Note: the PDK is modified. The flow below ran on ASAP7 with modified .lib files, in which the cells' delays, pin capacitances and power were randomly rescaled. The results are therefore not those of the original ASAP7. The other PDK files (.lef, .gds, wire RC) are unchanged.

<file path="src/rtl/imem_loader_pkg.sv">
// Shared types and constants for the boot-time instruction-memory loader.
package imem_loader_pkg;

  typedef enum logic [2:0] {
    IDLE,
    HDR0,
    HDR1,
    DATA,
    CSUM,
    DONE,
    ERR
  } loader_state_t;

  localparam int HDR_BYTES         = 2;
  localparam int MAX_WORDS_DEFAULT = 256;

endpackage

</file>
<file path="src/rtl/word_assembler.sv">
// Packs accepted bytes LSB-first into 32-bit words and presents each completed
// word with a registered one-cycle word_valid.
module word_assembler (
  input  logic        clk,
  input  logic        rst_n,
  input  logic        clear,
  input  logic        accept,
  input  logic [7:0]  rx_byte,
  output logic [31:0] word,
  output logic        word_valid,
  output logic        word_last
);

  logic [1:0]  byte_cnt;
  logic [23:0] shift;

  // Combinational so the parent can act on the completing byte in the same cycle.
  assign word_last = accept && (byte_cnt == 2'd3);

  always_ff @(posedge clk or negedge rst_n) begin
    if (!rst_n) begin
      byte_cnt   <= 2'd0;
      shift      <= 24'd0;
      word       <= 32'd0;
      word_valid <= 1'b0;
    end else begin
      word_valid <= 1'b0;
      if (clear) begin
        byte_cnt <= 2'd0;
      end else if (accept) begin
        byte_cnt <= byte_cnt + 2'd1;
        shift    <= {rx_byte, shift[23:8]};
        if (byte_cnt == 2'd3) begin
          word       <= {rx_byte, shift};
          word_valid <= 1'b1;
        end
      end
    end
  end

endmodule

</file>
<file path="src/rtl/imem_loader.sv">
// Streams a framed byte image into the instruction memory and holds the CPU in
// reset until the frame is complete. Define IMEM_LOADER_CSUM_EN for an XOR checksum byte.
module imem_loader
  import imem_loader_pkg::*;
#(
  parameter int ADDR_W    = 8,
  parameter int MAX_WORDS = MAX_WORDS_DEFAULT
) (
  input  logic              clk,
  input  logic              rst_n,
  input  logic              start,
  input  logic [7:0]        rx_data,
  input  logic              rx_valid,
  output logic              rx_ready,
  output logic              imem_we,
  output logic [ADDR_W-1:0] imem_waddr,
  output logic [31:0]       imem_wdata,
  output logic              cpu_rst_n,
  output logic              busy,
  output logic              done,
  output logic              err,
  output logic [ADDR_W:0]   words_loaded
);

  localparam logic [16:0] MAX_N = 17'(MAX_WORDS);

  loader_state_t state, state_next;
  logic [7:0]    count_lo;
  logic [15:0]   count;
  logic [15:0]   hdr_n;
  logic          accept;
  logic          start_ok;
  logic          data_accept;
  logic          word_last;
  logic          last_word;

`ifdef IMEM_LOADER_CSUM_EN
  logic [7:0] csum;
`endif

  assign accept      = rx_valid && rx_ready;
  assign start_ok    = start && (state == IDLE || state == DONE || state == ERR);
  assign data_accept = accept && (state == DATA);
  assign hdr_n       = {rx_data, count_lo};
  assign last_word   = (32'(words_loaded) + 32'd1) == 32'(count);

  assign rx_ready = (state == HDR0) || (state == HDR1) || (state == DATA) || (state == CSUM);
  assign busy     = rx_ready;
  assign done     = (state == DONE);
  assign err      = (state == ERR);

  word_assembler u_asm (
    .clk        (clk),
    .rst_n      (rst_n),
    .clear      (start_ok),
    .accept     (data_accept),
    .rx_byte    (rx_data),
    .word       (imem_wdata),
    .word_valid (imem_we),
    .word_last  (word_last)
  );

  always_comb begin
    state_next = state;
    case (state)
      IDLE, DONE, ERR: if (start) state_next = HDR0;
      HDR0:            if (accept) state_next = HDR1;
      HDR1: begin
        if (accept) begin
          if (hdr_n == 16'd0) begin
`ifdef IMEM_LOADER_CSUM_EN
            state_next = CSUM;
`else
            state_next = DONE;
`endif
          end else if ({1'b0, hdr_n} > MAX_N) begin
            state_next = ERR;
          end else begin
            state_next = DATA;
          end
        end
      end
      DATA: begin
        if (word_last && last_word) begin
`ifdef IMEM_LOADER_CSUM_EN
          state_next = CSUM;
`else
          state_next = DONE;
`endif
        end
      end
`ifdef IMEM_LOADER_CSUM_EN
      CSUM: if (accept) state_next = (rx_data == csum) ? DONE : ERR;
`endif
      default: state_next = IDLE;
    endcase
  end

  always_ff @(posedge clk or negedge rst_n) begin
    if (!rst_n) begin
      state        <= IDLE;
      count_lo     <= 8'd0;
      count        <= 16'd0;
      words_loaded <= '0;
      imem_waddr   <= '0;
      cpu_rst_n    <= 1'b0;
    end else begin
      state <= state_next;
      if (accept && state == HDR0) count_lo <= rx_data;
      if (accept && state == HDR1) count <= hdr_n;
      if (start_ok) begin
        words_loaded <= '0;
      end else if (word_last) begin
        words_loaded <= words_loaded + {{ADDR_W{1'b0}}, 1'b1};
        imem_waddr   <= words_loaded[ADDR_W-1:0];
      end
      // Release the CPU one cycle after DONE; pull it back the cycle after a restart.
      cpu_rst_n <= (state == DONE) && !start_ok;
    end
  end

`ifdef IMEM_LOADER_CSUM_EN
  always_ff @(posedge clk or negedge rst_n) begin
    if (!rst_n) begin
      csum <= 8'd0;
    end else if (start_ok) begin
      csum <= 8'd0;
    end else if (accept && (state == HDR0 || state == HDR1 || state == DATA)) begin
      csum <= csum ^ rx_data;
    end
  end
`endif

endmodule

</file>
<file path="config.mk">
export PLATFORM = asap7
export DESIGN_NAME = imem_loader
export DESIGN_NICKNAME = d
export VERILOG_FILES = /design/src/rtl/imem_loader_pkg.sv /design/src/rtl/word_assembler.sv /design/src/rtl/imem_loader.sv
export SDC_FILE = /design/constraint.sdc
export NUM_CORES = 1
export LEC_CHECK = 0
export ABC_CLOCK_PERIOD_IN_PS = 280
export BUFFER_PORTS_ARGS = -buffer_cell BUFx2_ASAP7_75t_R
export CAP_MARGIN = 20
export CORE_ASPECT_RATIO = 0.8
export CORE_MARGIN = 1
export CORE_UTILIZATION = 25
export CORNER = TC
export DETAILED_ROUTE_END_ITERATION = 10
export SYNTH_ARGS = -nofsm -noshare
export SYNTH_HDL_FRONTEND = slang
export SYNTH_SLANG_ARGS = --single-unit
export TC_NLDM_LIB_FILES = /design/modified/asap7sc7p5t_AO_RVT_TT_nldm_211120.lib /design/modified/asap7sc7p5t_INVBUF_RVT_TT_nldm_220122.lib /design/modified/asap7sc7p5t_OA_RVT_TT_nldm_211120.lib /design/modified/asap7sc7p5t_SIMPLE_RVT_TT_nldm_211120.lib /design/modified/asap7sc7p5t_SEQ_RVT_TT_nldm_220123.lib
export TNS_END_PERCENT = 1
</file>
<file path="constraint.sdc">
# times in ps, capacitances in fF
create_clock -name clk -period 280 [get_ports clk]
set_clock_uncertainty 15 [all_clocks]
set_input_delay 70 -clock clk [delete_from_list [all_inputs] [get_ports clk]]
set_output_delay 70 -clock clk [all_outputs]
set_load 3 [all_outputs]
</file>
<file path="asap7_excerpts/config.mk">
# Excerpt of asap7/config.mk
# The design's config.mk overrides what is set with ?=.
export DONT_USE_CELLS          = *x1p*_ASAP7* *xp*_ASAP7*
export DONT_USE_CELLS          += SDF* ICG*
export IO_PLACER_H             ?= M4
export IO_PLACER_V             ?= M5
export PLACE_DENSITY ?= 0.60
export MIN_ROUTING_LAYER       ?= M2
export MIN_CLK_ROUTING_LAYER   ?= M4
export MAX_ROUTING_LAYER       ?= M7
</file>
<file path="asap7_excerpts/tech.lef">
# Excerpt of asap7/lef/asap7_tech_1x_201209.lef
LAYER M1
  TYPE ROUTING ;
  DIRECTION VERTICAL ;
  PITCH 0.036 ;
  WIDTH 0.018 ;
END M1
LAYER M2
  TYPE ROUTING ;
  DIRECTION HORIZONTAL ;
  WIDTH 0.018 ;
  PITCH 0.045 0.036 ;
END M2
LAYER M3
  TYPE ROUTING ;
  DIRECTION VERTICAL ;
  PITCH 0.036 ;
  WIDTH 0.018 ;
END M3
LAYER M4
  TYPE ROUTING ;
  DIRECTION HORIZONTAL ;
  PITCH 0.048 ;
  WIDTH 0.024 ;
END M4
LAYER M5
  TYPE ROUTING ;
  DIRECTION VERTICAL ;
  PITCH 0.048 ;
  WIDTH 0.024 ;
END M5
LAYER M6
  TYPE ROUTING ;
  DIRECTION HORIZONTAL ;
  PITCH 0.064 ;
  WIDTH 0.032 ;
END M6
LAYER M7
  TYPE ROUTING ;
  DIRECTION VERTICAL ;
  PITCH 0.064 ;
  WIDTH 0.032 ;
  TYPE ROUTING ;
  DIRECTION VERTICAL ;
END M7
# Excerpt of asap7/lef/asap7sc7p5t_28_R_1x_220121a.lef
SITE asap7sc7p5t
  CLASS CORE ;
  SIZE 0.054 BY 0.270 ;
END asap7sc7p5t
</file>
<file path="asap7_excerpts/setRC.tcl">
# Excerpt of asap7/setRC.tcl
# kohm/um and fF/um, for estimates until the routed wires are extracted.
set_layer_rc -layer M2 -resistance 4.62311E-02 -capacitance 1.84542E-01
set_layer_rc -layer M3 -resistance 3.63251E-02 -capacitance 1.53955E-01
set_layer_rc -layer M4 -resistance 2.03083E-02 -capacitance 1.89434E-01
set_layer_rc -layer M5 -resistance 1.93005E-02 -capacitance 1.71593E-01
set_layer_rc -layer M6 -resistance 1.18619E-02 -capacitance 1.76146E-01
set_layer_rc -layer M7 -resistance 1.25311E-02 -capacitance 1.47030E-01
set_wire_rc -signal -resistance 3.23151E-02 -capacitance 1.73323E-01
set_wire_rc -clock -resistance 5.13971E-02 -capacitance 1.44549E-01
</file>
<file path="asap7_excerpts/modified/cells.lib">
/* modified .lib: these are not the original PDK's values */
/* Excerpt of the modified library that the flow read. It holds, for a selection of cell families,
   the type with the most instances after synthesis of the first run. It also covers part of the
   worst setup path after synthesis of the first run. Some of that path's arcs have their delay
   table, with only the index points near the path's slews and loads. Of an arc's conditions, only
   those that set its delay on the path are kept. The other tables are samples, cut to their first
   index points. Units and nominal conditions, the same in each file, are given once. Everything
   else is left out. */
/* /design/modified/asap7sc7p5t_AO_RVT_TT_nldm_211120.lib (modified) */
library (asap7sc7p5t_AO_RVT_TT_nldm_211120) {
  delay_model : table_lookup;
  capacitive_load_unit (1,ff);
  leakage_power_unit : "1pW";
  time_unit : "1ps";
  voltage_unit : "1V";
  nom_voltage : 0.7;
  lu_table_template (delay_template_7x7_x1) {
    variable_1 : input_net_transition;
    variable_2 : total_output_net_capacitance;
  }
  cell (AO21x1_ASAP7_75t_R) {
    area : 0.08748;
    leakage_power () {
      value : 116.48;
    }
    pin (Y) {
      direction : output;
      function : "(A1 * A2) + (B)";
    }
    pin (A1) {
      direction : input;
      capacitance : 0.45594;
      rise_capacitance : 0.45594;
      fall_capacitance : 0.448933;
    }
    pin (A2) {
      direction : input;
      capacitance : 0.467416;
      rise_capacitance : 0.467416;
      fall_capacitance : 0.46708;
    }
    pin (B) {
      direction : input;
      capacitance : 0.468004;
      rise_capacitance : 0.462898;
      fall_capacitance : 0.468004;
    }
  }
  cell (AOI21x1_ASAP7_75t_R) {
    area : 0.11664;
    pin (Y) {
      direction : output;
      function : "(!A1 * !B) + (!A2 * !B)";
      timing () {
        related_pin : "A2";
        timing_sense : negative_unate;
        timing_type : combinational;
        cell_fall (delay_template_7x7_x1) {
          index_1 ("10, 20");
          index_2 ("0.36, 0.72");
          values ( \
            "5.45534, 6.22694", \
            "6.68154, 7.56578" \
          );
        }
      }
    }
    pin (A1) {
      direction : input;
      capacitance : 0.912266;
      rise_capacitance : 0.901041;
      fall_capacitance : 0.912266;
    }
    pin (A2) {
      direction : input;
      capacitance : 0.789897;
      rise_capacitance : 0.789897;
      fall_capacitance : 0.789221;
    }
    pin (B) {
      direction : input;
      capacitance : 0.930183;
      rise_capacitance : 0.930183;
      fall_capacitance : 0.928568;
    }
  }
}
/* /design/modified/asap7sc7p5t_INVBUF_RVT_TT_nldm_220122.lib (modified) */
library (asap7sc7p5t_INVBUF_RVT_TT_nldm_211120) {
  lu_table_template (delay_template_7x7_x1) {
    variable_1 : input_net_transition;
    variable_2 : total_output_net_capacitance;
  }
  cell (BUFx2_ASAP7_75t_R) {
    area : 0.0729;
    leakage_power () {
      value : 68.213;
    }
    pin (Y) {
      direction : output;
      function : "A";
    }
    pin (A) {
      direction : input;
      capacitance : 0.395366;
      rise_capacitance : 0.395366;
      fall_capacitance : 0.39533;
    }
  }
  cell (BUFx6f_ASAP7_75t_R) {
    area : 0.1458;
    pin (Y) {
      direction : output;
      function : "A";
      timing () {
        related_pin : "A";
        timing_sense : positive_unate;
        timing_type : combinational;
        cell_fall (delay_template_7x7_x1) {
          index_1 ("5, 10, 20");
          index_2 ("2.88, 5.76, 11.52");
          values ( \
            "14.7459, 16.837, 20.3336", \
            "16.4478, 18.5407, 22.0443", \
            "19.7722, 21.8354, 25.3394" \
          );
        }
      }
    }
    pin (A) {
      direction : input;
      capacitance : 0.890124;
      rise_capacitance : 0.889251;
      fall_capacitance : 0.890124;
    }
  }
  cell (INVx1_ASAP7_75t_R) {
    area : 0.04374;
    leakage_power () {
      value : 32.7416;
    }
    pin (Y) {
      direction : output;
      function : "!A";
      timing () {
        related_pin : "A";
        timing_sense : negative_unate;
        timing_type : combinational;
        cell_rise (delay_template_7x7_x1) {
          index_1 ("5, 10");
          index_2 ("0.72, 1.44");
          values ( \
            "4.69686, 6.69205", \
            "5.91556, 7.89881" \
          );
        }
      }
    }
    pin (A) {
      direction : input;
      capacitance : 0.588932;
      rise_capacitance : 0.588932;
      fall_capacitance : 0.588665;
    }
  }
}
/* /design/modified/asap7sc7p5t_OA_RVT_TT_nldm_211120.lib (modified) */
library (asap7sc7p5t_OA_RVT_TT_nldm_211120) {
  lu_table_template (delay_template_7x7_x1) {
    variable_1 : input_net_transition;
    variable_2 : total_output_net_capacitance;
  }
  cell (OA21x2_ASAP7_75t_R) {
    area : 0.10206;
    leakage_power () {
      value : 154.705;
    }
    pin (Y) {
      direction : output;
      function : "(A1 * B) + (A2 * B)";
      timing () {
        related_pin : "A1";
        timing_sense : positive_unate;
        timing_type : combinational;
        cell_rise (delay_template_7x7_x1) {
          index_1 ("5, 10");
          index_2 ("1.44, 2.88, 5.76");
          values ( \
            "15.7762, 18.5345, 23.3221", \
            "16.9137, 19.6702, 24.4518" \
          );
        }
      }
    }
    pin (A1) {
      direction : input;
      capacitance : 0.560231;
      rise_capacitance : 0.552616;
      fall_capacitance : 0.560231;
    }
    pin (A2) {
      direction : input;
      capacitance : 0.59074;
      rise_capacitance : 0.589763;
      fall_capacitance : 0.59074;
    }
    pin (B) {
      direction : input;
      capacitance : 0.578381;
      rise_capacitance : 0.578381;
      fall_capacitance : 0.570762;
    }
  }
}
/* /design/modified/asap7sc7p5t_SIMPLE_RVT_TT_nldm_211120.lib (modified) */
library (asap7sc7p5t_SIMPLE_RVT_TT_nldm_211120) {
  lu_table_template (delay_template_7x7_x1) {
    variable_1 : input_net_transition;
    variable_2 : total_output_net_capacitance;
  }
  power_lut_template (power_template_7x7_x1) {
    variable_1 : input_transition_time;
    variable_2 : total_output_net_capacitance;
  }
  cell (AND2x2_ASAP7_75t_R) {
    area : 0.08748;
    leakage_power () {
      value : 73.3951;
    }
    pin (Y) {
      direction : output;
      function : "(A * B)";
      internal_power () {
        related_pin : "B";
        rise_power (power_template_7x7_x1) {
          index_1 ("5, 10, 20");
          index_2 ("1.44, 2.88, 5.76");
          values ( \
            "0.134825, 0.140928, 0.147179", \
            "0.132221, 0.138257, 0.144651", \
            "0.12753, 0.131033, 0.136609" \
          );
        }
      }
    }
    pin (A) {
      direction : input;
      capacitance : 0.488159;
      rise_capacitance : 0.488159;
      fall_capacitance : 0.474804;
    }
    pin (B) {
      direction : input;
      capacitance : 0.531585;
      rise_capacitance : 0.531285;
      fall_capacitance : 0.531585;
    }
  }
  cell (AND5x1_ASAP7_75t_R) {
    area : 0.11664;
    pin (Y) {
      direction : output;
      function : "(A * B * C * D * E)";
      timing () {
        related_pin : "D";
        timing_sense : positive_unate;
        timing_type : combinational;
        cell_rise (delay_template_7x7_x1) {
          index_1 ("10, 20, 40");
          index_2 ("5.76, 11.52");
          values ( \
            "49.605, 68.6647", \
            "51.0646, 70.133", \
            "53.5572, 72.6232" \
          );
        }
      }
    }
    pin (A) {
      direction : input;
      capacitance : 0.520609;
      rise_capacitance : 0.518678;
      fall_capacitance : 0.520609;
    }
    pin (B) {
      direction : input;
      capacitance : 0.472339;
      rise_capacitance : 0.472339;
      fall_capacitance : 0.46155;
    }
    pin (C) {
      direction : input;
      capacitance : 0.471401;
      rise_capacitance : 0.471401;
      fall_capacitance : 0.459435;
    }
    pin (D) {
      direction : input;
      capacitance : 0.472855;
      rise_capacitance : 0.472855;
      fall_capacitance : 0.45982;
    }
    pin (E) {
      direction : input;
      capacitance : 0.510074;
      rise_capacitance : 0.510074;
      fall_capacitance : 0.496026;
    }
  }
  cell (NAND2x1_ASAP7_75t_R) {
    area : 0.08748;
    leakage_power () {
      value : 42.8807;
    }
    pin (Y) {
      direction : output;
      function : "(!A) + (!B)";
      timing () {
        related_pin : "A";
        timing_sense : negative_unate;
        timing_type : combinational;
        cell_rise (delay_template_7x7_x1) {
          index_1 ("5, 10");
          index_2 ("0.72, 1.44, 2.88");
          values ( \
            "11.6224, 14.9423, 21.4175", \
            "13.5436, 16.9725, 23.4261" \
          );
        }
      }
      internal_power () {
        related_pin : "B";
        rise_power (power_template_7x7_x1) {
          index_1 ("5, 10");
          index_2 ("0.72, 1.44");
          values ( \
            "0.170628, 0.177415", \
            "0.163915, 0.169233" \
          );
        }
      }
    }
    pin (A) {
      direction : input;
      capacitance : 0.821852;
      rise_capacitance : 0.821852;
      fall_capacitance : 0.791796;
    }
    pin (B) {
      direction : input;
      capacitance : 0.821975;
      rise_capacitance : 0.82074;
      fall_capacitance : 0.821975;
    }
  }
  cell (NOR2x1_ASAP7_75t_R) {
    area : 0.08748;
    leakage_power () {
      value : 54.9821;
    }
    pin (Y) {
      direction : output;
      function : "(!A * !B)";
      timing () {
        related_pin : "A";
        timing_sense : negative_unate;
        timing_type : combinational;
        cell_rise (delay_template_7x7_x1) {
          index_1 ("5, 10");
          index_2 ("0.72, 1.44, 2.88");
          values ( \
            "6.93212, 9.02769, 13.156", \
            "8.05518, 10.1673, 14.3171" \
          );
        }
      }
    }
    pin (A) {
      direction : input;
      capacitance : 0.831129;
      rise_capacitance : 0.799907;
      fall_capacitance : 0.831129;
    }
    pin (B) {
      direction : input;
      capacitance : 0.844259;
      rise_capacitance : 0.844259;
      fall_capacitance : 0.842209;
    }
  }
  cell (OR2x2_ASAP7_75t_R) {
    area : 0.08748;
    pin (Y) {
      direction : output;
      function : "(A) + (B)";
      timing () {
        related_pin : "A";
        timing_sense : positive_unate;
        timing_type : combinational;
        cell_fall (delay_template_7x7_x1) {
          index_1 ("5, 10");
          index_2 ("1.44, 2.88");
          values ( \
            "21.6614, 24.8547", \
            "22.9398, 26.1237" \
          );
        }
      }
    }
    pin (A) {
      direction : input;
      capacitance : 0.405374;
      rise_capacitance : 0.396366;
      fall_capacitance : 0.405374;
    }
    pin (B) {
      direction : input;
      capacitance : 0.416611;
      rise_capacitance : 0.416611;
      fall_capacitance : 0.415647;
    }
  }
  cell (OR3x1_ASAP7_75t_R) {
    area : 0.08748;
    leakage_power () {
      value : 91.8714;
    }
    pin (Y) {
      direction : output;
      function : "(A) + (B) + (C)";
    }
    pin (A) {
      direction : input;
      capacitance : 0.473207;
      rise_capacitance : 0.473207;
      fall_capacitance : 0.47153;
    }
    pin (B) {
      direction : input;
      capacitance : 0.44245;
      rise_capacitance : 0.433394;
      fall_capacitance : 0.44245;
    }
    pin (C) {
      direction : input;
      capacitance : 0.442678;
      rise_capacitance : 0.432778;
      fall_capacitance : 0.442678;
    }
  }
  cell (TIEHIx1_ASAP7_75t_R) {
    area : 0.04374;
    leakage_power () {
      value : 0.534868;
    }
    pin (H) {
      direction : output;
      function : "1";
    }
  }
  cell (XNOR2x1_ASAP7_75t_R) {
    area : 0.17496;
    pin (Y) {
      direction : output;
      function : "(A * B) + (!A * !B)";
      timing () {
        related_pin : "A";
        timing_sense : negative_unate;
        timing_type : combinational;
        when : "!B";
        cell_rise (delay_template_7x7_x1) {
          index_1 ("10, 20, 40");
          index_2 ("0.72, 1.44");
          values ( \
            "12.2567, 15.3549", \
            "15.5135, 18.9462", \
            "20.3395, 24.6862" \
          );
        }
      }
    }
    pin (A) {
      direction : input;
      capacitance : 1.06369;
      rise_capacitance : 1.04045;
      fall_capacitance : 1.06369;
    }
    pin (B) {
      direction : input;
      capacitance : 1.06144;
      rise_capacitance : 1.05381;
      fall_capacitance : 1.06144;
    }
  }
  cell (XNOR2x2_ASAP7_75t_R) {
    area : 0.16038;
    leakage_power () {
      value : 149.018;
    }
    pin (Y) {
      direction : output;
      function : "(A * B) + (!A * !B)";
    }
    pin (A) {
      direction : input;
      capacitance : 0.680859;
      rise_capacitance : 0.677875;
      fall_capacitance : 0.680859;
    }
    pin (B) {
      direction : input;
      capacitance : 0.658244;
      rise_capacitance : 0.658244;
      fall_capacitance : 0.585039;
    }
  }
}
/* /design/modified/asap7sc7p5t_SEQ_RVT_TT_nldm_220123.lib (modified) */
library (asap7sc7p5t_SEQ_RVT_TT_nldm_220123) {
  lu_table_template (delay_template_7x7) {
    variable_1 : input_net_transition;
    variable_2 : total_output_net_capacitance;
  }
  power_lut_template (passive_power_template_7x1) {
    variable_1 : input_transition_time;
  }
  cell (DFFASRHQNx1_ASAP7_75t_R) {
    area : 0.37908;
    leakage_power () {
      value : 207.76;
    }
    pin (QN) {
      direction : output;
      function : "IQN";
      timing () {
        related_pin : "CLK";
        timing_sense : non_unate;
        timing_type : rising_edge;
        cell_fall (delay_template_7x7) {
          index_1 ("5, 10");
          index_2 ("0.72, 1.44, 2.88");
          values ( \
            "34.5288, 38.3678, 44.3626", \
            "35.6583, 39.5062, 45.504" \
          );
        }
      }
    }
    pin (CLK) {
      direction : input;
      capacitance : 0.453641;
      rise_capacitance : 0.453641;
      fall_capacitance : 0.451874;
      internal_power () {
        when : "(!D * !RESETN * !SETN * !QN)";
        rise_power (passive_power_template_7x1) {
          index_1 ("5, 10, 20");
          values ( \
            "0.226962, 0.224492, 0.220344" \
          );
        }
      }
    }
    pin (D) {
      direction : input;
      capacitance : 0.550445;
      rise_capacitance : 0.550445;
      fall_capacitance : 0.54758;
    }
    pin (RESETN) {
      direction : input;
      capacitance : 0.724994;
      rise_capacitance : 0.724994;
      fall_capacitance : 0.722578;
    }
    pin (SETN) {
      direction : input;
      capacitance : 1.05786;
      rise_capacitance : 1.0557;
      fall_capacitance : 1.05786;
    }
    ff (IQN,IQNN) {
      clear : "!SETN";
      clocked_on : "CLK";
      next_state : "!D";
      preset : "!RESETN";
    }
  }
}
</file>
(results with the modified .lib)
# Yosys cells after proc, flatten, opt, wreduce, memory -nomap -nowiden
# Index checks and enable logic that the tools add are counted.
word_totals:
  ff_bits: 104
  output_inout_bits: 55
  wordCells: 64
  input_bits: 12
classes:
  n_lt_le_gt_ge: 1
  n_reduce_logical: 23
  n_addsub: 3
  n_bitwise: 1
  eq_ne: 12
  n_mux: 14
op_table:
  columns: ["op", "count"]
  rows:
  - ["two-way mux 3 bit", 6]
  - ["two-way mux 9 bit", 2]
  - ["== test 10 x 16 -> 1 bit", 1]
  - ["> comparator 16 x 9 -> 1 bit (second input constant)", 1]
  - ["zero test 16 bit", 1]
  - ["case mux 3 bit (4 select lines)", 1]
  - ["adder 9 x 1 -> 10 bit (second input constant)", 1]
  - ["adder 9 x 1 -> 9 bit (second input constant)", 1]
  - ["== test 3 bit (second input constant)", 3]
  - ["logical AND 1 bit", 8]
  - ["== test 3 x 2 -> 1 bit (second input constant)", 2]
  - ["inequality test 2 bit (second input constant)", 3]
  - ["logical OR 1 bit", 5]
  - ["two-way mux 2 bit", 2]
  - ["AND reduction 2 bit", 2]
  - ["AND reduction 4 bit", 1]
  - ["nonzero test 2 bit", 2]
  - ["== test 3 x 1 -> 1 bit (second input constant)", 1]
  - ["zero test 3 bit", 1]
  - ["two-way mux 1 bit", 3]
  - ["AND reduction 3 bit", 1]
  - ["OR reduction 3 bit", 1]
  - ["adder 2 x 1 -> 2 bit (second input constant)", 1]
  - ["== test 2 bit (second input constant)", 1]
  - ["3 further kinds", 3]

# Logic depth before layout (Yosys ltp)
# Gate-level depths: netlist of the first run.
logic_depth:
  word_depth: 10
  ltp_mapped: 10
  mapped_depth_nobuf: 8

# Cells and area by module
# Synthesis of the first run repeated with hierarchy kept, for this count alone.
hier_totals:
  hier_cells: 511
  hier_area_um2: 76.180
by_module_without_submodules:
  columns: ["mod", "area_per_inst_um2", "cells_each", "seq_area_each_um2", "instances"]
  rows:
  - ["word_assembler", 38.564, 245, 22.366, 1]
  - ["imem_loader", 37.616, 266, 17.059, 1]

# Worst setup path before layout of the first run
# Ideal clock, no wire load.
synth_timing:
  path_type: "register to register"
  startpoint: "register words_loaded[3]"
  endpoint: "register state[1]"
  path_stages_with_launch: 10
  setup_ps: 4.8
  setup_slack_ps: 11.0
  n_path_buf: 3
  arrival_ps: 249.1
  synth_period_minus_slack_ps: 269.0
  required_time_ps: 260.2
  cell_sequence: "DFFASRHQNx1 > BUFx6f > OR5x1 > BUFx6f > OR4x1 > XNOR2x1 > AND5x1 > AOI21x1 > OR2x2 > BUFx6f"
synth_between:
  elab_chain_len: 5
synth_rtl:
  columns: ["item", "line", "text"]
  rows:
  - ["start: declaration", "imem_loader.sv:22", "output logic [ADDR_W:0] words_loaded"]
  - ["start signal: assignment", "imem_loader.sv:114", "words_loaded <= words_loaded + {{ADDR_W{1'b0}}, 1'b1};"]
  - ["adder 9 x 1 -> 10 bit", "imem_loader.sv:45", "assign last_word = (32'(words_loaded) + 32'd1) == 32'(count);"]
  - ["== test 10 x 16 -> 1 bit", "imem_loader.sv:45", null]
  - ["logical AND 1 bit", "imem_loader.sv:84", "if (word_last && last_word) begin"]
  - ["inequality test 2 x 1 -> 1 bit (no line)", null, null]
  - ["AND reduction 4 bit (no line)", null, null]
  - ["end signal: assignment", "imem_loader.sv:108", "state <= state_next;"]
  - ["end: declaration", "imem_loader.sv:27", "loader_state_t state, state_next;"]
# Every way passes these cells.
# A chain may end at the register's enable or synchronous reset.

# Worst setup path after layout of the first run
layout_timing:
  startpoint: "register state[0]"
  endpoint: "output busy"
layout_between:
  elab_chain_len: 4
  elab_cells_between_ends: 7
  cone_classes: "eq/ne (4); reduce/logical (3)"
layout_rtl:
  columns: ["item", "line", "text"]
  rows:
  - ["== test 3 x 1 -> 1 bit / == test 3 x 2 -> 1 bit (equally long branches)", "imem_loader.sv:47", "assign rx_ready = (state == HDR0) || (state == HDR1) || (state == DATA) || (state == CSUM);"]
  - ["logical OR 1 bit (2 in a row)", "imem_loader.sv:47", null]
  - ["logical OR 1 bit *", "imem_loader.sv:47", null]
  - ["end: declaration", "imem_loader.sv:19", "output logic busy,"]
# Mark *: on every way between the ends. The rest lies on a longest branch, timed or not.

# Cells and area after synthesis of the first run, for the excerpt's cell types
synth_cells_by_type:
  columns: ["lib_cell", "count", "total_area_um2"]
  rows:
  - ["DFFASRHQNx1", 104, 39.424]
  - ["INVx1", 60, 2.624]
  - ["AND2x2", 42, 3.674]
  - ["NAND2x1", 41, 3.587]
  - ["AO21x1", 40, 3.499]
  - ["OA21x2", 33, 3.368]
  - ["NOR2x1", 30, 2.624]
  - ["AOI21x1", 28, 3.266]
  - ["BUFx2", 26, 1.895]
  - ["XNOR2x2", 15, 2.406]
  - ["OR3x1", 10, 0.875]
  - ["OR2x2", 5, 0.437]
  - ["BUFx6f", 3, 0.437]
  - ["XNOR2x1", 2, 0.350]
  - ["AND5x1", 2, 0.233]
  - ["TIEHIx1", 1, 0.044]
  - ["other types (16)", 42, 4.636]
  - ["total", 484, 73.381]

# Slew, load and delay along the worst setup path after synthesis of the first run
# Ideal clock, no wire load.
synth_launch:
  path_type: "register to register"
  launch_clock_arrival_ps: 0.0
synth_arcs:
  columns: ["lib_cell", "pins", "edge_in_out", "input_slew_ps", "fanout", "load_fF", "arc_delay_ps", "t_out_ps"]
  rows:
  - ["DFFASRHQNx1", "CLK to QN", "rise to fall", 0.0, 1, 0.89, 34.3, 34.3]
  - ["BUFx6f", "A to Y", "fall to fall", 15.0, 7, 4.42, 19.2, 53.5]
  - ["OR5x1", "D to Y", "fall to fall", 9.1, 1, 0.89, 43.4, 97.0]
  - ["BUFx6f", "A to Y", "fall to fall", 16.3, 8, 4.70, 19.8, 116.8]
  - ["OR4x1", "D to Y", "fall to fall", 9.4, 2, 1.89, 40.6, 157.4]
  - ["XNOR2x1", "A to Y", "fall to rise", 20.6, 1, 0.47, 14.5, 171.9]
  - ["AND5x1", "D to Y", "rise to rise", 16.1, 2, 1.26, 35.6, 207.5]
  - ["AOI21x1", "A2 to Y", "rise to fall", 17.2, 1, 0.41, 6.4, 213.9]
  - ["OR2x2", "A to Y", "fall to fall", 6.8, 1, 0.89, 20.9, 234.8]
  - ["BUFx6f", "A to Y", "fall to fall", 8.7, 1, 0.55, 14.3, 249.1]
synth_capture:
  arrival_ps: 249.1
  required_time_ps: 260.2
  setup_slack_ps: 11.0

(results with the modified .lib)
==> summary.md, run 1 <==
| Metric | Value |
|---|---|
| Die H | 17.3 um |
| Number of I/O port buffers | 66 |
| Final WL | 1.52 mm |
| Core area | 289 um2 |
| GPL Wtd Cong | 0.535 |
| RSZ-0062 raised after global routing | true |
| Leakage | 39.9 nW |
| Num rows | 56 |
| Clk buf depth | 2 |
| TritonCTS clock tree | built |
| Synth Flop Type | DFFASRHQNx1 |
| Worst-path clk slew | 31 ps |
| Synthesized cell area | 73.4 um2 |
| Fin worst setup slack | 4.40 ps |
| Max cap viols | 0 |
| Clock Latency Late Sink | 63 ps |
| Largest net degree at the start of global routing | 44 |
| Crit Path Class | flop to output pin |
| Via count | 4,721 |
| Final Hold Violating Endpoints | 0 |
| Final net count | 666 |
| Most numerous cell in the Yosys netlist | DFFASRHQNx1 |
| Post-synth cell types | 32 |
| FMAX | 3630 MHz |
| # IOs | 67 |
| Worst-case reg-to-reg path depth | 9 |
| Vias per Instance | 6.12 |
| Area Overhead vs Synth | 19.3% |
| Worst-Margin Slew | 106 ps |
| CTS root buf | BUFx4 |
| Synth Register Bits | 104 |
| Multi-input logic area | 28.7 um2 |
| Status | complete, no violations |
| Final count of pins violating max slew | 0 |
| Critical Path Fanout Max | 4 |
| Share of layout cells above drive strength 1 | 0.319 |
| Max IR drop VDD | 0.00454 V |
| CTS sink cnt | 104 |
| Reg-to-Reg End | u_asm.word[30] |
| Period utilisation layout | 0.984 |
| Crit. End Element | output pin |
| Die width | 21.2 um |
| Gr ovfl total | 0 |
| Leading cell types by total area after synthesis | DFFASRHQNx1 54%, AND2x2 5.0%, NAND2x1 4.9% |
| Number of fillers in the final layout | 1,326 |
| Final setup vio count | 0 |
| Setup crit start kind | flop |
| # H-tree levels | 3 |
| Fin util | 0.303 |
| Max_slew headroom | 0.669 |
| DRT iter0 DRCs | 143 |
| CP arrival | 191 ps |
| Syn Inst Count | 484 |
| Detailed Place HPWL | 1.15 mm |
| DR DRC count | 0 |
| Worst r2r src | state[1] |
| Post-route cell area | 87.5 um2 |
| Avg Cell Area, Syn | 0.152 um2 |
| Antenna viol nets, final | 0 |
| Die area | 366 um2 |
| Most instantiated cells after synthesis | 104 x DFFASRHQNx1, 60 x INVx1, 42 x AND2x2 |
| WL M3 | 656 um |
| M4 WL post-DR | 128 um |
| Hold_buf cts | 0 |
| Cts bufs inserted | 9 |
| Most area-hungry cell type in the Yosys netlist | DFFASRHQNx1 |
| Reg area | 39.4 um2 |
| Initial core utilization | 0.254 |
| HP Class | primary input to asynchronous set/reset pin |
| GRT Total Usage | 0.0519 |
| Yosys top cell area share | 0.537 |
| Min cycle time layout | 276 ps |
| Setup slack at placement | 20.2 ps |
| Asr flop ratio synth | 1.00 |
| Required time of the critical path | 195 ps |
| Top Metal Used | M5 |
| First-pass GRT wire length | 2.39 mm |
| WL M2 | 700 um |
| Post-DP Area | 85.3 um2 |
| Sequential fraction of the synthesis area | 0.537 |
| Antenna diodes | 0 |
| DR pass1 iterations | 4 |
| Vias in the first global route | 4,287 |
| Syn. warnings | 1 |
| Pwr Density | 19,700 nW/um2 |
| R2R setup slack | 11 ps |
| WL per Instance | 1.97 um |
==> kinds of logic after synthesis <==
family	share of synthesized area
simple gates	0.189
other cells	0.000596
xor+xnor	0.0419
buf+inv	0.0711
flops	0.537
compound gates	0.160
==> critical path, cell delays in order (launching register included) <==
cell and delay (ps):
DFFASRHQNx1 50, AND2x2 22, XNOR2x2 38, BUFx3 20
==> per-stage QoR <==
step	cells	hold slack, ps	power, mW	TNS, ps
floorplan	587	19.9	1.31	0
global placement	752	21.8	1.49	0
detailed placement	752	22.3	1.49	0
CTS	771	10.3	1.74	0
global route	771	7.32	1.81	-6.61
finish	771	9.67	1.73	0
==> layout make-up <==
| cell class | instances | share of cell area |
|---|---|---|
| repair buffers | 88 | 0.0811 |
| clock inverters | 7 | 0.0100 |
| well taps | 112 | 0.0373 |
| inverters | 60 | 0.0307 |
| flip-flops and latches | 104 | 0.451 |
| multi-input cells | 287 | 0.328 |
| clock buffers | 9 | 0.0105 |
| tie cells | 104 | 0.0520 |
==> per-layer routing <==
| layer | up-vias | track usage |
|---|---|---|
| M4 | 35 | 0.0179 |
| M6 | 0 | 0 |
| M2 | 2663 | 0.136 |
| M5 | 0 | 0.0118 |
| M3 | 248 | 0.0907 |
| M1 | 1775 | - |
| M7 | - | 0 |
==> worst max-delay path by stage <==
stage,startpoint,endpoint,slack [ps],cells after the start
after floorplan,words_loaded[3],state[1],11,9
after global placement,words_loaded[2],state[2],19,6
after detailed placement,rx_valid,u_asm.word[31],20,7
after CTS,state[0],rx_ready,2,3
after global routing,state[0],busy,-3,3
final,state[0],busy,4,3
==> flip-flops by register name, indices dropped and copies added, names as in the netlist <==
name / flops
state: 3
imem_waddr: 8
u_asm.shift: 24
u_asm.byte_cnt: 2
u_asm.word: 32
count: 16
u_asm.word_valid: 1
words_loaded: 9
count_lo: 8
cpu_rst_n: 1
==> what timing repair did <==
item	4_1_cts	5_1_grt
setup buffers	3	0
resized for setup	3	5
setup endpoints to repair	3	6
pin swaps	0	0
==> power by group <==
group	total, mW	internal [mW]	leakage (nW)	switching, mW
registers	0.712	0.583	12.8	0.130
clock network	0.234	0.0800	1.05	0.154
logic	0.780	0.390	26.1	0.391
total	1.73	1.05	39.9	0.674
==> cells in the final DEF (no fill, tap or decap) <==
cell type / Yosys / routed
AND2x2: 42 / 42
AND3x1: 9 / 9
AND3x2: 1 / 1
AND4x1: 5 / 5
AND5x1: 2 / 2
AO21x1: 40 / 40
AO221x1: 1 / 1
AO22x1: 2 / 2
AO22x2: 1 / 1
AO32x1: 4 / 4
AOI21x1: 28 / 28
BUFx2: 26 / 62
BUFx3: 3 / 20
BUFx4: 0 / 10
BUFx6f: 3 / 5
CKINVDCx5p33: 0 / 1
DFFASRHQNx1: 104 / 104
INVx1: 60 / 57
INVx2: 0 / 4
INVx3: 0 / 1
INVx5: 0 / 2
INVx6: 0 / 2
NAND2x1: 41 / 41
NAND2x2: 1 / 1
NAND3x1: 1 / 1
NOR2x1: 30 / 30
OA211x2: 2 / 2
OA21x2: 33 / 33
OAI21x1: 3 / 3
OR2x2: 5 / 5
OR3x1: 10 / 10
OR4x1: 5 / 5
OR4x2: 1 / 1
OR5x1: 1 / 1
TIEHIx1: 1 / 104
XNOR2x1: 2 / 2
XNOR2x2: 15 / 15
XOR2x2: 2 / 2
(Power assumes the default switching activity.)
==> run 2, diff against run 1 <==
ABC_CLOCK_PERIOD_IN_PS = 300   (was 280)
clock period = 300 ps   (was 280 ps; I/O delays follow)
(results with the modified .lib)
==> run 2 against run 1 <==
Effect of this change:
- clock-buffer cell count up 1
- die area unchanged
- sequential share of layout area unchanged
- critical path depth unchanged
- non-clock buffer count unchanged
- sequential power down 6.3%
- global-route usage down 0.17 points
- flip-flop and latch count unchanged
- hold slack better by 4.9 ps
- core utilization unchanged
- critical path type unchanged
==> summary.md, run 2 (synthesis results as in run 1) <==
| Metric | Value |
|---|---|
| Status | complete, no violations |
| Worst-Margin Slew | 171 ps |
| Max IR drop VDD | 0.00444 V |
| GPL Wtd Cong | 0.545 |
| CTS root buf | BUFx4 |
| Worst-path clk slew | 30 ps |
| Initial core utilization | 0.254 |
| Post-CTS sizing | 0 |
| Largest register FFs | 32 |
| Die H | 17.3 um |
| WL per Instance | 1.94 um |
| Gr ovfl total | 0 |
| Crit-path leading delay family | flip-flops |
| Crit Path Class | flop to output pin |
| Setup slack at placement | 29.1 ps |
| Required time of the critical path | 210 ps |
| Number of I/O port buffers | 66 |
| Clock Latency Late Sink | 63 ps |
| HP Class | primary input to asynchronous set/reset pin |
| Die area | 366 um2 |
| Period utilisation layout | 0.964 |
| Largest Register | u_asm.word |
| Final net count | 666 |
| WHS | 14.5 ps |
| CTS sink cnt | 104 |
| RSZ-0062 raised after global routing | false |
| GRT Total Usage | 0.0502 |
| Cts bufs inserted | 9 |
| Share of layout cells above drive strength 1 | 0.316 |
| Post-CTS setup buffers | 1 |
| Worst r2r src | words_loaded[2] |
| Regs by FF count | u_asm.word x32, u_asm.shift x24, count x16 |
| Leakage | 39.9 nW |
| Critical Path Fanout Max | 7 |
| Reg-to-Reg End | state[2] |
| # IOs | 67 |
| First-pass GRT wire length | 2.29 mm |
| Most frequent cells in the layout | 104 x DFFASRHQNx1, 104 x TIEHIx1, 65 x BUFx2 |
| Core area | 289 um2 |
| DR DRC count | 0 |
| Number of fillers in the final layout | 1,360 |
| Setup crit start kind | flop |
| Die width | 21.2 um |
| DRT iter0 DRCs | 123 |
| DR pass1 iterations | 4 |
| Max_slew headroom | 0.467 |
| Vias in the first global route | 4,120 |
| Detailed Place HPWL | 1.12 mm |
| Pwr Density | 18,600 nW/um2 |
| Clk buf depth | 2 |
| Max cap viols | 0 |
| Antenna viol nets, final | 0 |
| CP Cell Sequence | AND2x2 > XNOR2x2 > BUFx2 |
| Area Overhead vs Synth | 19.3% |
| Crit. End Element | output pin |
| Antenna diodes | 0 |
| TritonCTS clock tree | built |
| Final count of pins violating max slew | 0 |
| Worst-case reg-to-reg path depth | 6 |
| Critical path depth | 3 |
| Final WL | 1.49 mm |
| Crit path buffers/inverters | 1 |
| Final setup vio count | 0 |
| Via count | 4,735 |
| # H-tree levels | 3 |
| Largest net degree at the start of global routing | 76 |
| Fin worst setup slack | 10.7 ps |
| Critical path's largest stage delay | 53 ps |
| Hold_buf cts | 0 |
| FMAX | 3460 MHz |
| Final Hold Violating Endpoints | 0 |
| CP max-delay cell | DFFASRHQNx1 |
| R2R setup slack | 22 ps |
| Vias per Instance | 6.14 |
| Num rows | 56 |
| CP arrival | 199 ps |
| Total negative setup slack | 0 ps |
| Min cycle time layout | 289 ps |
run 2: cell type report:
type	count	area [um2]	area share
clock buffer	10	1.12	0.0128
tie	104	4.55	0.0520
multi-input combinational	287	28.7	0.328
tap	112	3.27	0.0373
sequential	104	39.4	0.451
inverter	60	2.64	0.0302
timing repair buffer	88	6.98	0.0798
clock inverter	6	0.831	0.00950
run 2: metrics by stage:
stage	instance area [um2]	utilization	instances	power, mW
global placement	84.9	0.294	748	1.39
global route	87.5	0.303	771	1.70
CTS	87.0	0.301	765	1.62
floorplan	77.9	-	587	1.22
finish	87.5	0.303	771	1.63
detailed placement	84.9	0.294	748	1.39
run 2: worst max path at each step:
stage	from	slack [ps]	endpoint
2_1_floorplan	words_loaded[3]	31	state[1]
3_3_place_gp	words_loaded[2]	33	state[2]
5_1_grt	state[1]	0.02	busy
6_report	state[1]	11	rx_ready
3_5_place_dp	words_loaded[4]	29	state[2]
4_1_cts	state[0]	2	rx_ready
run 2: per-layer routing:
metal / wire (um) / GRT usage / vias up / part of all wire
M1: - / - / 1776 / -
M2: 695 / 0.133 / 2699 / 0.47
M5: 36 / 0.0126 / 0 / 0.024
M3: 636 / 0.0842 / 222 / 0.43
M7: 0 / 0 / - / 0
M6: 0 / 0 / 0 / 0
M4: 125 / 0.0193 / 38 / 0.084
run 2: power by group:
| group | leakage, nW | switching (mW) | internal, mW | total, mW |
|---|---|---|---|---|
| sequential | 12.8 | 0.123 | 0.544 | 0.667 |
| combinational | 25.9 | 0.360 | 0.366 | 0.726 |
| clock | 1.19 | 0.146 | 0.0897 | 0.236 |
==> run 3, diff against run 2 <==
CTS_BUF_LIST = BUFx16f_ASAP7_75t_R   (was not set)
(results with the modified .lib)
==> run 3 against run 2 <==
Effect of this change:
- hold slack gained 7.1 ps
- clock power grew 74%
- die area is the same
- clock-buffer cell count shrank 1
- worst setup slack gained 5.6 ps
- register-to-register slack gained 2 ps
- routed wire length shrank 0.80%
- critical path type unchanged
- flip-flop and latch count is the same
- via count is essentially flat
- combinational power shrank 4.1%
- non-clock buffer count shrank 7
- first-iteration DRC count shrank 8.1%
==> summary.md, run 3 (synthesis results as in run 1) <==
| Metric | Value |
|---|---|
| CP arrival | 194 ps |
| Crit path from | state[2] |
| Die H | 17.3 um |
| Switching fraction of total power | 0.360 |
| DRT iter0 DRCs | 113 |
| Worst-Margin Slew | 175 ps |
| Fin worst setup slack | 16.3 ps |
| Antenna diodes | 0 |
| TritonCTS clock tree | built |
| Clock Latency Late Sink | 43 ps |
| Clk buf depth | 2 |
| Status | complete, no violations |
| Number of fillers in the final layout | 1,345 |
| Min cycle time layout | 284 ps |
| Largest net degree at the start of global routing | 76 |
| Setup crit start kind | flop |
| Most frequent cells in the layout | 104 x DFFASRHQNx1, 104 x TIEHIx1, 65 x BUFx2 |
| Crit Path Class | flop to output pin |
| # H-tree levels | 3 |
| Initial core utilization | 0.254 |
| Antenna viol nets, final | 0 |
| CP max-delay cell | DFFASRHQNx1 |
| Crit. End Element | output pin |
| Leakage | 41.1 nW |
| Required time of the critical path | 210 ps |
| Hold Crit Start | imem_waddr[1] |
| Num rows | 56 |
| Final WL | 1.48 mm |
| Final count of pins violating max slew | 0 |
| Hold_buf cts | 0 |
| Period utilisation layout | 0.946 |
| GRT Total Usage | 0.0500 |
| Reg power frac | 0.380 |
| Regs by FF count | u_asm.word x32, u_asm.shift x24, count x16 |
| Multi-input logic area | 28.7 um2 |
| Post-CTS sizing | 0 |
| Core area | 289 um2 |
| Clock network power share | 0.230 |
| DR pass1 iterations | 3 |
| Gr ovfl total | 0 |
| WL per Instance | 1.94 um |
| HP Class | flop to flop |
| Number of I/O port buffers | 66 |
| DR DRC count | 0 |
| Largest Register | u_asm.word |
| Vias per Instance | 6.20 |
| Critical Path Fanout Max | 11 |
| Final net count | 659 |
| Max_slew headroom | 0.454 |
| # IOs | 67 |
| CTS sink cnt | 104 |
| GPL Wtd Cong | 0.545 |
| CP Cell Sequence | INVx1 > XNOR2x2 > BUFx2 |
| R2R setup slack | 24 ps |
| Worst-case reg-to-reg path depth | 6 |
| Post-CTS setup buffers | 0 |
| FMAX | 3520 MHz |
| Pwr Density | 20,100 nW/um2 |
| Hold path depth | 1 |
| Setup slack at placement | 29.1 ps |
| Sw Pwr | 642 uW |
| CTS root buf | BUFx16f |
| First-pass GRT wire length | 2.29 mm |
| Detailed Place HPWL | 1.12 mm |
| Area Overhead vs Synth | 20.9% |
| Via count | 4,739 |
| Critical path's largest stage delay | 60 ps |
| Combinational share of power | 0.390 |
| Vias in the first global route | 4,123 |
| Reg area | 39.4 um2 |
| RSZ-0062 raised after global routing | false |
| Die width | 21.2 um |
| Max IR drop VDD | 0.00512 V |
| Total negative setup slack | 0 ps |
| Final Hold Violating Endpoints | 0 |
| Worst-path clk slew | 12 ps |
| P_int | 1.14 mW |
| Die area | 366 um2 |
| Final setup vio count | 0 |
| Largest register FFs | 32 |
| Max cap viols | 0 |
| Share of layout cells above drive strength 1 | 0.308 |
| Worst r2r src | words_loaded[2] |
| Cts bufs inserted | 9 |
-- run 3: changes by cell type in the layout (fill, tap and decap cells not counted) --
cell | before | now
BUFx3 | 19 | 12
BUFx10 | 1 | 0
BUFx4 | 9 | 0
BUFx16f | 0 | 9
INVx2 | 1 | 2
-- run 3: path summary, 6_finish.rpt --
| path | end |
|---|---|
| max in group asynchronous | u_asm.word[28] |
| min reg2reg | imem_waddr[1] |
| max | rx_ready |
| min | imem_waddr[1] |
| max reg2reg | state[2] |
| min in group asynchronous | u_asm.word[19] |
-- run 3: metal layers --
layer / up-vias / routed length [um] / track usage
M3: 249 / 630 / 0.0842
M6: 0 / 0 / 0
M4: 43 / 133 / 0.0185
M2: 2685 / 681 / 0.133
M1: 1762 / - / -
M5: 0 / 37 / 0.0122
M7: - / 0 / 0
-- run 3: critical path: cells and delay by family (launching register included) --
kind	cells	cell delay [ps]
xor gates and xnor gates	1	43
buffers and inverters	2	47
DFF	1	60
-- run 3: stage by stage --
step | hold slack (ps) | cells | cell area (um2) | utilization | total power [mW]
finish | 21.6 | 764 | 88.7 | 0.307 | 1.79
global route | 22.2 | 764 | 88.7 | 0.307 | 1.86
CTS | 21.8 | 764 | 88.7 | 0.307 | 1.80
detailed placement | 21.9 | 748 | 84.9 | 0.294 | 1.39
global placement | 21.7 | 748 | 84.9 | 0.294 | 1.39
floorplan | 19.9 | 587 | 77.9 | - | 1.22
-- run 3: power groups by stage --
stage / sequential, mW / combinational [mW] / clock (mW)
floorplan: 0.647 / 0.574 / 0
global placement: 0.688 / 0.699 / 0
detailed placement: 0.687 / 0.702 / 0
CTS: 0.682 / 0.704 / 0.415
global route: 0.693 / 0.739 / 0.430
finish: 0.679 / 0.696 / 0.410
-- run 3: layout make-up --
type / count / area share
Clock inverter: 7 / 0.0100
Tap cell: 112 / 0.0368
Multi-Input combinational cell: 287 / 0.323
Tie cell: 104 / 0.0513
Sequential cell: 104 / 0.444
Inverter: 60 / 0.0297
Clock buffer: 9 / 0.0325
Timing Repair Buffer: 81 / 0.0718
